`src/rtl/ccd_fifo_rd_pkg.sv`:
```
// Shared types and helpers for the FIFO read-port arbiter family.
// State constants stay plain 2-bit localparams so older netlists can compare encodings directly.
package ccd_fifo_rd_pkg;

   typedef logic [1:0] state_t;

   localparam state_t ST_IDLE  = 2'd0;
   localparam state_t ST_BURST = 2'd1;
   localparam state_t ST_DRAIN = 2'd2;

   localparam int DEF_NUM_REQ   = 4;
   localparam int DEF_BURST_LEN = 8;
   localparam int CNT_W         = $clog2(DEF_BURST_LEN + 1);
   localparam int PTR_W         = $clog2(DEF_NUM_REQ);
   localparam int MAX_REQ       = 32;

   // Callers size-cast the result down to their own requester count.
   function automatic logic [MAX_REQ-1:0] onehot(input logic [31:0] idx);
      return MAX_REQ'(1) << idx;
   endfunction

endpackage

```
`src/rtl/ccd_rr_pick.sv`:
```
// Combinational round-robin picker: first set request at or after ptr, wrapping at N-1.
// N need not be a power of two; ptr is assumed to be below N.
module ccd_rr_pick #(
   parameter int N  = 4,
   parameter int PW = $clog2(N)
) (
   input  logic [N-1:0]  req,
   input  logic [PW-1:0] ptr,
   output logic [PW-1:0] idx,
   output logic          valid
);

   int j;

   // Scan from the far end back toward ptr so the closest candidate is written last.
   always_comb begin
      idx   = '0;
      valid = 1'b0;
      j     = 0;
      for (int i = N - 1; i >= 0; i--) begin
         j = int'(ptr) + i;
         if (j >= N) j = j - N;
         if (req[j]) begin
            idx   = PW'(j);
            valid = 1'b1;
         end
      end
   end

endmodule

```
`src/rtl/ccd_fifo_rd_arbiter.sv`:
```
// Shares one async-FIFO read port among NUM_REQ consumers, round-robin, in bursts of up to BURST_LEN pops.
// Popped words come back one cycle later on out_data, tagged by a one-hot out_valid.
module ccd_fifo_rd_arbiter
   import ccd_fifo_rd_pkg::*;
#(
   parameter int DATA_WIDTH = 16,
   parameter int NUM_REQ    = 4,
   parameter int BURST_LEN  = 8
) (
   input  logic                  rd_clk,
   input  logic                  rd_rstn,
   input  logic [NUM_REQ-1:0]    req,
   input  logic                  empty,
   input  logic [DATA_WIDTH-1:0] rd_data,
   output logic                  rd_en,
   output logic [NUM_REQ-1:0]    gnt,
   output logic [DATA_WIDTH-1:0] out_data,
   output logic [NUM_REQ-1:0]    out_valid,
   output logic                  busy,
   output logic [1:0]            fsm_state
);

   localparam int CNT_BITS = $clog2(BURST_LEN + 1);
   localparam int PTR_BITS = $clog2(NUM_REQ);

   state_t              state;
   logic [PTR_BITS-1:0] owner;
   logic [PTR_BITS-1:0] ptr;
   logic [PTR_BITS-1:0] tag;
   logic [PTR_BITS-1:0] pick_idx;
   logic                pick_valid;
   logic [CNT_BITS-1:0] cnt;
   logic                pend;
   logic                pop;

   ccd_rr_pick #(
      .N  (NUM_REQ),
      .PW (PTR_BITS)
   ) u_pick (
      .req   (req),
      .ptr   (ptr),
      .idx   (pick_idx),
      .valid (pick_valid)
   );

   // A pop only happens while the owner still asks and the FIFO has data.
   assign pop       = (state == ST_BURST) && req[owner] && !empty;
   assign rd_en     = pop;
   assign busy      = (state == ST_BURST) || (state == ST_DRAIN);
   assign fsm_state = state;

   always_ff @(posedge rd_clk or negedge rd_rstn) begin
      if (!rd_rstn) begin
         state <= ST_IDLE;
         gnt   <= '0;
         owner <= '0;
         ptr   <= '0;
         cnt   <= '0;
      end else begin
         case (state)
            ST_IDLE: begin
               if (pick_valid) begin
                  owner <= pick_idx;
                  gnt   <= NUM_REQ'(onehot(32'(pick_idx)));
                  cnt   <= '0;
                  state <= ST_BURST;
               end
            end
            ST_BURST: begin
               if (!req[owner]) begin
                  state <= ST_DRAIN;
               end else if (pop) begin
                  cnt <= cnt + CNT_BITS'(1);
                  if (cnt == CNT_BITS'(BURST_LEN - 1)) state <= ST_DRAIN;
               end
            end
            ST_DRAIN: begin
               // Pointer moves past the owner only once its turn is over, however it ended.
               gnt   <= '0;
               ptr   <= (owner == PTR_BITS'(NUM_REQ - 1)) ? '0 : owner + PTR_BITS'(1);
               state <= ST_IDLE;
            end
            default: begin
               gnt   <= '0;
               state <= ST_IDLE;
            end
         endcase
      end
   end

   // Return pipe: the FIFO presents the word the cycle after the pop; register it with its owner tag.
   always_ff @(posedge rd_clk or negedge rd_rstn) begin
      if (!rd_rstn) begin
         pend      <= 1'b0;
         tag       <= '0;
         out_data  <= '0;
         out_valid <= '0;
      end else begin
         pend <= pop;
         if (pop) tag <= owner;
         if (pend) begin
            out_data  <= rd_data;
            out_valid <= NUM_REQ'(onehot(32'(tag)));
         end else begin
            out_valid <= '0;
         end
      end
   end

endmodule

```
`config.mk`:
```
export PLATFORM = asap7
export DESIGN_NAME = ccd_fifo_rd_arbiter
export DESIGN_NICKNAME = d
export VERILOG_FILES = /design/src/rtl/ccd_fifo_rd_pkg.sv /design/src/rtl/ccd_rr_pick.sv /design/src/rtl/ccd_fifo_rd_arbiter.sv
export SDC_FILE = /design/constraint.sdc
export NUM_CORES = 1
export LEC_CHECK = 0
export ABC_AREA = 1
export BUFFER_PORTS_ARGS = -buffer_cell BUFx4_ASAP7_75t_R
export CORE_MARGIN = 0.5
export CORE_UTILIZATION = 49
export CORNER = BC
export CTS_BUF_LIST = BUFx4_ASAP7_75t_R BUFx8_ASAP7_75t_R
export CTS_CLUSTER_SIZE = 40
export DETAILED_ROUTE_END_ITERATION = 7
export GPL_TIMING_DRIVEN = 0
export PLACE_DENSITY = 0.77
export SETUP_SLACK_MARGIN = 15.0
export SYNTH_ARGS = -nofsm -noshare
export SYNTH_HDL_FRONTEND = slang
export SYNTH_SLANG_ARGS = --single-unit
```
`constraint.sdc`:
```
# times in ps, capacitances in fF
create_clock -name rd_clk -period 180 [get_ports rd_clk]
set_clock_uncertainty 5 [all_clocks]
set_input_delay 9 -clock rd_clk [delete_from_list [all_inputs] [get_ports rd_clk]]
set_output_delay 9 -clock rd_clk [all_outputs]
set_load 5 [all_outputs]
```
==> metrics.txt, run 1 <==
# TYPE chip_impl_metric gauge
chip_impl_metric{name="worst_slew_pin_slew",unit="ps"} 132
chip_impl_metric{name="switchingPower",unit="µW"} 973
chip_impl_metric{name="detailed_place.area",unit="µm²"} 38.1
chip_impl_metric{name="routed_wirelength",unit="µm"} 539
chip_impl_metric{name="place.port_buffers",unit=""} 50
chip_impl_metric{name="die_x",unit="µm"} 8.77
chip_impl_metric{name="fraction_of_final_layout_cells_with_drive_strength_greater_than_1",unit="%"} 39.3
chip_impl_info{name="category_of_the_worst_setup_path_launch_point",value="flip-flop"} 1
chip_impl_metric{name="wl_per_cell",unit="µm"} 1.25
chip_impl_info{name="worst_hold_path_type",value="in2reg"} 1
chip_impl_metric{name="synth.yosys.seq_area_share",unit="%"} 47.4
chip_impl_metric{name="grt_remaining_overflow",unit=""} 0
chip_impl_metric{name="synth_area_per_cell",unit="µm²"} 0.131
chip_impl_metric{name="clkTransAtPathRegs",unit="ps"} 19
chip_impl_metric{name="timing_hold_violations_final",unit=""} 0
chip_impl_metric{name="required",unit="ps"} 202
chip_impl_metric{name="grt_pass1_vias",unit=""} 2187
chip_impl_metric{name="slew_headroom",unit="%"} 58.8
chip_impl_metric{name="grt_first_pass_wirelength",unit="µm"} 931
chip_impl_metric{name="num_antenna_cells",unit=""} 0
chip_impl_info{name="path_class",value="reg2reg"} 1
chip_impl_metric{name="placeableCoreArea",unit="µm²"} 58.4
chip_impl_metric{name="ctsLongestPathBuffers",unit=""} 2
chip_impl_metric{name="floorplan.io_pins",unit=""} 51
chip_impl_metric{name="design_internal_power",unit="mW"} 1.19
chip_impl_metric{name="area_enclosed_by_the_die_boundary",unit="µm²"} 76.9
chip_impl_info{name="tritoncts",value="built"} 1
chip_impl_metric{name="power_frac_clock",unit="%"} 8.9
chip_impl_metric{name="netSwitchingFraction",unit="%"} 45.1
chip_impl_metric{name="row_count",unit=""} 28
chip_impl_metric{name="ir_drop",unit="mV"} 10.4
chip_impl_metric{name="drt_first_pass_iters",unit=""} 4
chip_impl_info{name="status",value="finished, violations left"} 1
chip_impl_info{name="clock-root-buffer",value="BUFx4_ASAP7_75t_R"} 1
chip_impl_metric{name="utilization",unit="%"} 75.2
chip_impl_info{name="synth_top_flop_cell",value="DFFASRHQNx1_ASAP7_75t_R"} 1
chip_impl_metric{name="postSynthRegisterBits",unit=""} 37
chip_impl_metric{name="synth.yosys.warnings",unit=""} 1
chip_impl_metric{name="dp.cells",unit=""} 368
chip_impl_info{name="critPathCaptureType",value="flip-flop"} 1
chip_impl_metric{name="p_per_area",unit="nW/µm²"} 49200
chip_impl_metric{name="setup_viol",unit=""} 8
chip_impl_metric{name="tritoncts_buffers",unit=""} 5
chip_impl_metric{name="synth_area",unit="µm²"} 29.6
chip_impl_metric{name="die_y",unit="µm"} 8.77
chip_impl_metric{name="numnets_final",unit=""} 396
chip_impl_metric{name="cts_sinks",unit=""} 37
chip_impl_metric{name="timing.final.crit_share",unit="%"} 116
chip_impl_metric{name="synth_cells",unit=""} 226
chip_impl_metric{name="fmaxAchievable",unit="MHz"} 4800
chip_impl_metric{name="vias_per_cell",unit=""} 5.39
chip_impl_metric{name="area_delta_synth_final",unit="%"} 48.5
chip_impl_metric{name="p_comb_share",unit="%"} 66.6
chip_impl_metric{name="p_leak",unit="nW"} 22.9
chip_impl_metric{name="regToRegSetupSlack",unit="ps"} -28
chip_impl_metric{name="synth.lib_cells_used.distinct",unit=""} 20
chip_impl_metric{name="share_of_synthesized_registers_carrying_an_async_set_or_reset",unit="%"} 100
chip_impl_metric{name="finalWeightedCongestion",unit=""} 0.515
chip_impl_metric{name="final_cell_area",unit="µm²"} 43.9
chip_impl_metric{name="num-fill-cells",unit=""} 305
chip_impl_metric{name="clock_tree.htree_level_count",unit=""} 2
chip_impl_metric{name="power_frac_seq",unit="%"} 24.5
chip_impl_metric{name="path_max_fanout",unit=""} 10
chip_impl_metric{name="post_route_worst_setup_slack",unit="ps"} -28.4
chip_impl_metric{name="maxCapViolCount",unit=""} 0
chip_impl_metric{name="setup_total_negative_slack",unit="ps"} -156
chip_impl_metric{name="timing.hold.ws",unit="ps"} 1.28
chip_impl_metric{name="cp.arrival",unit="ps"} 231
chip_impl_metric{name="worst_skew_pair_later_pin_latency",unit="ps"} 42
chip_impl_metric{name="instances_no_fill",unit=""} 430
chip_impl_metric{name="grt_start_max_net_pins",unit=""} 38
chip_impl_metric{name="floorplan.initialDensity",unit="%"} 50.7
chip_impl_metric{name="1st_iter_drt_viols",unit=""} 29
chip_impl_metric{name="period_minus_slack",unit="ps"} 208
chip_impl_metric{name="num_vias",unit=""} 2319
chip_impl_metric{name="slew_viol_final",unit=""} 0
chip_impl_metric{name="place.detailed.hpwl",unit="µm"} 362
chip_impl_metric{name="drt.antenna.violating_nets",unit=""} 0
chip_impl_metric{name="grt.total_usage",unit="%"} 9.32
chip_impl_metric{name="route.detailed.drc",unit=""} 0
chip_impl_info{name="rsz_0062_raised_after_global_routing",value="true"} 1
chip_impl_info{name="violations",value="setup timing"} 1
power groups by stage:
stage	Combinational (mW)	Clock, mW	Sequential, mW
after floorplan	0.991	0	0.537
after global placement	1.22	0	0.543
after detailed placement	1.23	0	0.545
after CTS	1.39	0.194	0.529
after global routing	1.50	0.201	0.538
final	1.44	0.191	0.530
stage by stage:
stage | setup slack [ps] | power (mW)
after floorplan | -24.9 | 1.53
after global placement | -32.2 | 1.77
after detailed placement | -33.8 | 1.77
after CTS | -26.2 | 2.11
after global routing | -36.8 | 2.24
final | -28.4 | 2.16
final timing paths:
path	startpoint	to	cells past startpoint
max	ptr[0]	gnt[1]	11
min	rd_data[14]	out_data[14]	4
max reg2reg	ptr[0]	gnt[1]	11
min reg2reg	cnt[3]	cnt[3]	1
max in group asynchronous	rd_rstn	ptr[0]	3
min in group asynchronous	rd_rstn	out_data[8]	3
layer usage:
layer  up-vias  part of all wire (%)  track usage (%)  routed length [µm]
M2        1244                    36             21.7                 195
M6           0                     0                0                   0
M1         934                     -                -                   -
M4          20                   9.6             2.90                  52
M7           -                     0                0                   0
M5           0                   2.4             2.53                  13
M3         121                    51             18.6                 277
layout make-up:
type                    count  area, µm²  area share, %
tie cells                  37       1.62           3.68
clock inverters             3      0.248          0.564
clock buffers               5      0.510           1.16
inverters                  50       2.33           5.31
multi-input cells         132       13.1           29.8
repair buffers            104       9.83           22.4
plain buffers               6      0.656           1.49
flip-flops and latches     37       14.0           31.9
well taps                  56       1.63           3.72
layout by cell type (no fill, tap or decap), drive strengths merged:
cell type | Yosys | layout
AND2 | 7 | 7
AND3 | 5 | 5
AND4 | 1 | 1
AO21 | 29 | 29
AOI21 | 8 | 8
BUF | 6 | 115
DFFASRHQN | 37 | 37
INV | 50 | 53
NAND2 | 30 | 30
NOR2 | 34 | 34
OA21 | 2 | 2
OAI21 | 13 | 13
TIEHI | 1 | 37
XNOR2 | 2 | 2
XOR2 | 1 | 1
cell families (layout without fill, tap and decap cells):
family / Yosys count / count (layout) / synth area share (%)
DFF: 37 / 37 / 47.4
buffers and inverters: 56 / 168 / 9.81
and+or+nand+nor: 77 / 77 / 23.4
AOI/OAI and AO/OA: 52 / 52 / 17.5
other: 1 / 37 / 0.148
xor gates and xnor gates: 3 / 3 / 1.68
registers in the layout, indices dropped and copies added (netlist names):
name       flops
out_data      16
ptr            2
gnt            4
owner          2
out_valid      4
cnt            4
fsm_state      2
pend           1
tag            2
synthesized netlist by cell type (2+ instances only):
cell type                 n  share of area, %
AO21x1_ASAP7_75t_R       29               8.6
OAI21x1_ASAP7_75t_R      13               5.1
AND3x1_ASAP7_75t_R        5               1.5
XNOR2x2_ASAP7_75t_R       2               1.1
DFFASRHQNx1_ASAP7_75t_R  37                47
INVx1_ASAP7_75t_R        46               6.8
BUFx3_ASAP7_75t_R         2              0.59
AOI21x1_ASAP7_75t_R       8               3.2
INVx2_ASAP7_75t_R         4              0.79
NAND2x1_ASAP7_75t_R      28               8.3
NOR2x1_ASAP7_75t_R       33               9.8
BUFx2_ASAP7_75t_R         3              0.74
NAND2x2_ASAP7_75t_R       2              0.99
OA21x2_ASAP7_75t_R        2              0.69
AND2x2_ASAP7_75t_R        7               2.1
worst max-delay path, cell delays in order, from the launching register on:
cell and delay [ps]:
DFFASRHQNx1_ASAP7_75t_R 44, BUFx6f_ASAP7_75t_R 16, BUFx12f_ASAP7_75t_R 15, XOR2x1_ASAP7_75t_R 21, OAI21x1_ASAP7_75t_R 15, NAND2x2_ASAP7_75t_R 13
NOR2x2_ASAP7_75t_R 10, NAND2x2_ASAP7_75t_R 12, INVx2_ASAP7_75t_R 6, NOR2x1_ASAP7_75t_R 9, OAI21x1_ASAP7_75t_R 13, OAI21x1_ASAP7_75t_R 11
timing repair:
action,in CTS,in global routing
setup endpoints to repair,14,15
hold buffers,36,1
pin swaps,14,9
hold endpoints to repair,56,1
resized for setup,12,7
setup buffers,12,5
Note: power is estimated with default switching activity, not from simulation.
==> run 2, diff against run 1 <==
--- a/config.mk
+++ b/config.mk
@@ -14,7 +14,7 @@
 export CTS_CLUSTER_SIZE = 40
 export DETAILED_ROUTE_END_ITERATION = 7
 export GPL_TIMING_DRIVEN = 0
-export PLACE_DENSITY = 0.77
+export PLACE_DENSITY = 0.79
 export SETUP_SLACK_MARGIN = 15.0
 export SYNTH_ARGS = -nofsm -noshare
 export SYNTH_HDL_FRONTEND = slang
==> run 2 against run 1 <==
  * Sequential power down 0.9%
  * Die area unchanged
  * Register-to-register slack better by 7 ps
  * Final cell count up 0.47%
  * First-iteration DRC count up 41%
  * Wire length down 0.93%
  * The flow still finishes with violations (setup timing)
  * Via count down 2.5%
  * Hold slack better by 0.71 ps
  * Highest routed layer unchanged
==> metrics.txt, run 2 (synthesis results as in run 1) <==
# TYPE chip_impl_metric gauge
chip_impl_info{name="critPathCaptureType",value="flip-flop"} 1
chip_impl_metric{name="timing.hold.ws",unit="ps"} 2.00
chip_impl_metric{name="multi_input_comb_area",unit="µm²"} 13.1
chip_impl_info{name="status",value="finished, violations left"} 1
chip_impl_metric{name="die_x",unit="µm"} 8.77
chip_impl_info{name="violations",value="setup timing"} 1
chip_impl_metric{name="grt_pass1_vias",unit=""} 2149
chip_impl_metric{name="p_per_area",unit="nW/µm²"} 49000
chip_impl_metric{name="vias_per_cell",unit=""} 5.23
chip_impl_metric{name="timing_hold_violations_final",unit=""} 0
chip_impl_metric{name="slew_viol_final",unit=""} 0
chip_impl_metric{name="slew_headroom",unit="%"} 59.5
chip_impl_metric{name="timing.final.crit_share",unit="%"} 112
chip_impl_metric{name="row_count",unit=""} 28
chip_impl_metric{name="p_leak",unit="nW"} 22.8
chip_impl_info{name="category_of_the_worst_setup_path_launch_point",value="flip-flop"} 1
chip_impl_metric{name="finalWeightedCongestion",unit=""} 0.526
chip_impl_metric{name="num_vias",unit=""} 2261
chip_impl_metric{name="setup_total_negative_slack",unit="ps"} -149
chip_impl_info{name="path_class",value="reg2reg"} 1
chip_impl_info{name="largest_register",value="out_data"} 1
chip_impl_info{name="final_common_cell",value="BUFx4_ASAP7_75t_R"} 1
chip_impl_metric{name="floorplan.io_pins",unit=""} 51
chip_impl_info{name="worst_hold_path_type",value="in2reg"} 1
chip_impl_metric{name="ir_drop",unit="mV"} 9.76
chip_impl_metric{name="route.detailed.drc",unit=""} 0
chip_impl_metric{name="fraction_of_final_layout_cells_with_drive_strength_greater_than_1",unit="%"} 39.4
chip_impl_info{name="layout.cells.most_common_list",value="BUFx4_ASAP7_75t_R (52), INVx1_ASAP7_75t_R (43), BUFx2_ASAP7_75t_R (39)"} 1
chip_impl_metric{name="worst_slew_pin_slew",unit="ps"} 130
chip_impl_metric{name="tritoncts_buffers",unit=""} 5
chip_impl_metric{name="cp.arrival",unit="ps"} 226
chip_impl_metric{name="path_max_fanout",unit=""} 9
chip_impl_metric{name="place.detailed.hpwl",unit="µm"} 349
chip_impl_metric{name="post_route_worst_setup_slack",unit="ps"} -21.8
chip_impl_metric{name="power_frac_clock",unit="%"} 8.4
chip_impl_info{name="tritoncts",value="built"} 1
chip_impl_metric{name="wl_per_cell",unit="µm"} 1.24
chip_impl_metric{name="required",unit="ps"} 204
chip_impl_metric{name="placeableCoreArea",unit="µm²"} 58.4
chip_impl_metric{name="floorplan.initialDensity",unit="%"} 50.7
chip_impl_metric{name="numnets_final",unit=""} 398
chip_impl_metric{name="clkTransAtPathRegs",unit="ps"} 17
chip_impl_metric{name="area_enclosed_by_the_die_boundary",unit="µm²"} 76.9
chip_impl_metric{name="num-fill-cells",unit=""} 277
chip_impl_metric{name="worst_skew_pair_later_pin_latency",unit="ps"} 41
chip_impl_metric{name="routed_wirelength",unit="µm"} 534
chip_impl_metric{name="ctsLongestPathBuffers",unit=""} 2
chip_impl_metric{name="setup_viol",unit=""} 13
chip_impl_metric{name="power_frac_seq",unit="%"} 24.4
chip_impl_metric{name="fmaxAchievable",unit="MHz"} 4960
chip_impl_metric{name="place.port_buffers",unit=""} 50
chip_impl_metric{name="area_delta_synth_final",unit="%"} 48.7
chip_impl_metric{name="die_y",unit="µm"} 8.77
chip_impl_metric{name="clock_tree.htree_level_count",unit=""} 2
chip_impl_metric{name="switchingPower",unit="µW"} 965
chip_impl_metric{name="1st_iter_drt_viols",unit=""} 41
chip_impl_metric{name="grt.total_usage",unit="%"} 9.05
chip_impl_metric{name="num_antenna_cells",unit=""} 0
chip_impl_metric{name="regArea",unit="µm²"} 14.0
chip_impl_metric{name="power.total",unit="mW"} 2.16
chip_impl_metric{name="period_minus_slack",unit="ps"} 202
chip_impl_metric{name="cts_sinks",unit=""} 37
chip_impl_info{name="rsz_0062_raised_after_global_routing",value="true"} 1
chip_impl_metric{name="design_internal_power",unit="mW"} 1.19
chip_impl_info{name="clock-root-buffer",value="BUFx4_ASAP7_75t_R"} 1
chip_impl_metric{name="maxCapViolCount",unit=""} 0
chip_impl_metric{name="grt_first_pass_wirelength",unit="µm"} 892
chip_impl_metric{name="drt_first_pass_iters",unit=""} 4
chip_impl_metric{name="p_comb_share",unit="%"} 67.2
chip_impl_metric{name="netSwitchingFraction",unit="%"} 44.7
chip_impl_metric{name="flip_flop_count_of_the_largest_register_all_copies_and_words_added",unit=""} 16
chip_impl_metric{name="drt.antenna.violating_nets",unit=""} 0
chip_impl_metric{name="grt_start_max_net_pins",unit=""} 38
chip_impl_metric{name="grt_remaining_overflow",unit=""} 0
[run 2: cell types whose count changed in the layout (fill, tap and decap cells not counted), moves of 2 or more]
| cell | previous run | this run |
|---|---|---|
| BUFx6f_ASAP7_75t_R | 10 | 8 |
| INVx3_ASAP7_75t_R | 4 | 1 |
| NOR2x1_ASAP7_75t_R | 30 | 32 |
| NOR2x2_ASAP7_75t_R | 4 | 2 |
| BUFx4f_ASAP7_75t_R | 0 | 2 |
| BUFx3_ASAP7_75t_R | 12 | 15 |
| NAND2x2_ASAP7_75t_R | 6 | 8 |
| NAND2x1_ASAP7_75t_R | 24 | 22 |
[run 2: through the flow]
stage / util [%] / setup WS, ps / cells / area [µm²]
final: 75.4 / -21.8 / 432 / 44.0
after global routing: 75.4 / -29.4 / 432 / 44.0
after CTS: 73.9 / -22.2 / 425 / 43.1
after detailed placement: 65.3 / -32.1 / 368 / 38.1
after global placement: 65.3 / -31.8 / 368 / 38.1
after floorplan: - / -24.9 / 262 / 31.4
[run 2: final timing paths]
path / start / slack (ps) / endpoint / cells past startpoint
max reg2reg: ptr[0] / -22 / gnt[3] / 10
min: rd_data[15] / 2 / out_data[15] / 4
max: ptr[0] / -22 / gnt[3] / 10
min in group asynchronous: rd_rstn / 4 / out_data[9] / 3
min reg2reg: cnt[3] / 34 / cnt[3] / 1
max in group asynchronous: rd_rstn / 134 / cnt[2] / 3
[run 2: repair_timing]
item,in CTS,in global routing
hold buffers,36,0
pin swaps,6,10
gates resized for setup,13,6
setup buffers,13,7
endpoints found under the setup margin,14,15
cloned,0,0
hold endpoints to repair,56,0
[run 2: layout make-up]
| class | instances | area share, % |
|---|---|---|
| Multi-Input combinational cell | 132 | 29.7 |
| Inverter | 50 | 5.33 |
| Tap cell | 56 | 3.71 |
| Tie cell | 37 | 3.68 |
| Clock buffer | 5 | 1.16 |
| Timing Repair Buffer | 106 | 22.6 |
| Clock inverter | 3 | 0.464 |
| Buffer | 6 | 1.42 |
| Sequential cell | 37 | 31.9 |
[run 2: power groups by stage]
stage                     combinational [mW]  sequential (mW)  clock, mW
after floorplan                        0.991            0.537          0
after global placement                  1.22            0.543          0
after detailed placement                1.23            0.545          0
after CTS                               1.39            0.525      0.184
after global routing                    1.50            0.531      0.193
final                                   1.45            0.525      0.182
[run 2: routing by layer]
metal	vias up	wire length, µm	share of wire [%]	GRT usage, %
M7	-	0	0	0
M6	0	0	0	0
M5	0	18	3.4	3.09
M1	938	-	-	-
M2	1200	197	37	19.3
M3	99	274	51	18.8
M4	24	43	8.1	3.01
[run 2: critical path: stages, from the launching register on]
cell and delay (ps):
DFFASRHQNx1_ASAP7_75t_R 47, BUFx12_ASAP7_75t_R 24, NAND2x1_ASAP7_75t_R 14, AOI21x1_ASAP7_75t_R 14
NOR2x1_ASAP7_75t_R 17, OAI21x1_ASAP7_75t_R 15, NAND2x2_ASAP7_75t_R 12, INVx2_ASAP7_75t_R 6
NOR2x1_ASAP7_75t_R 9, OAI21x1_ASAP7_75t_R 13, OAI21x1_ASAP7_75t_R 11
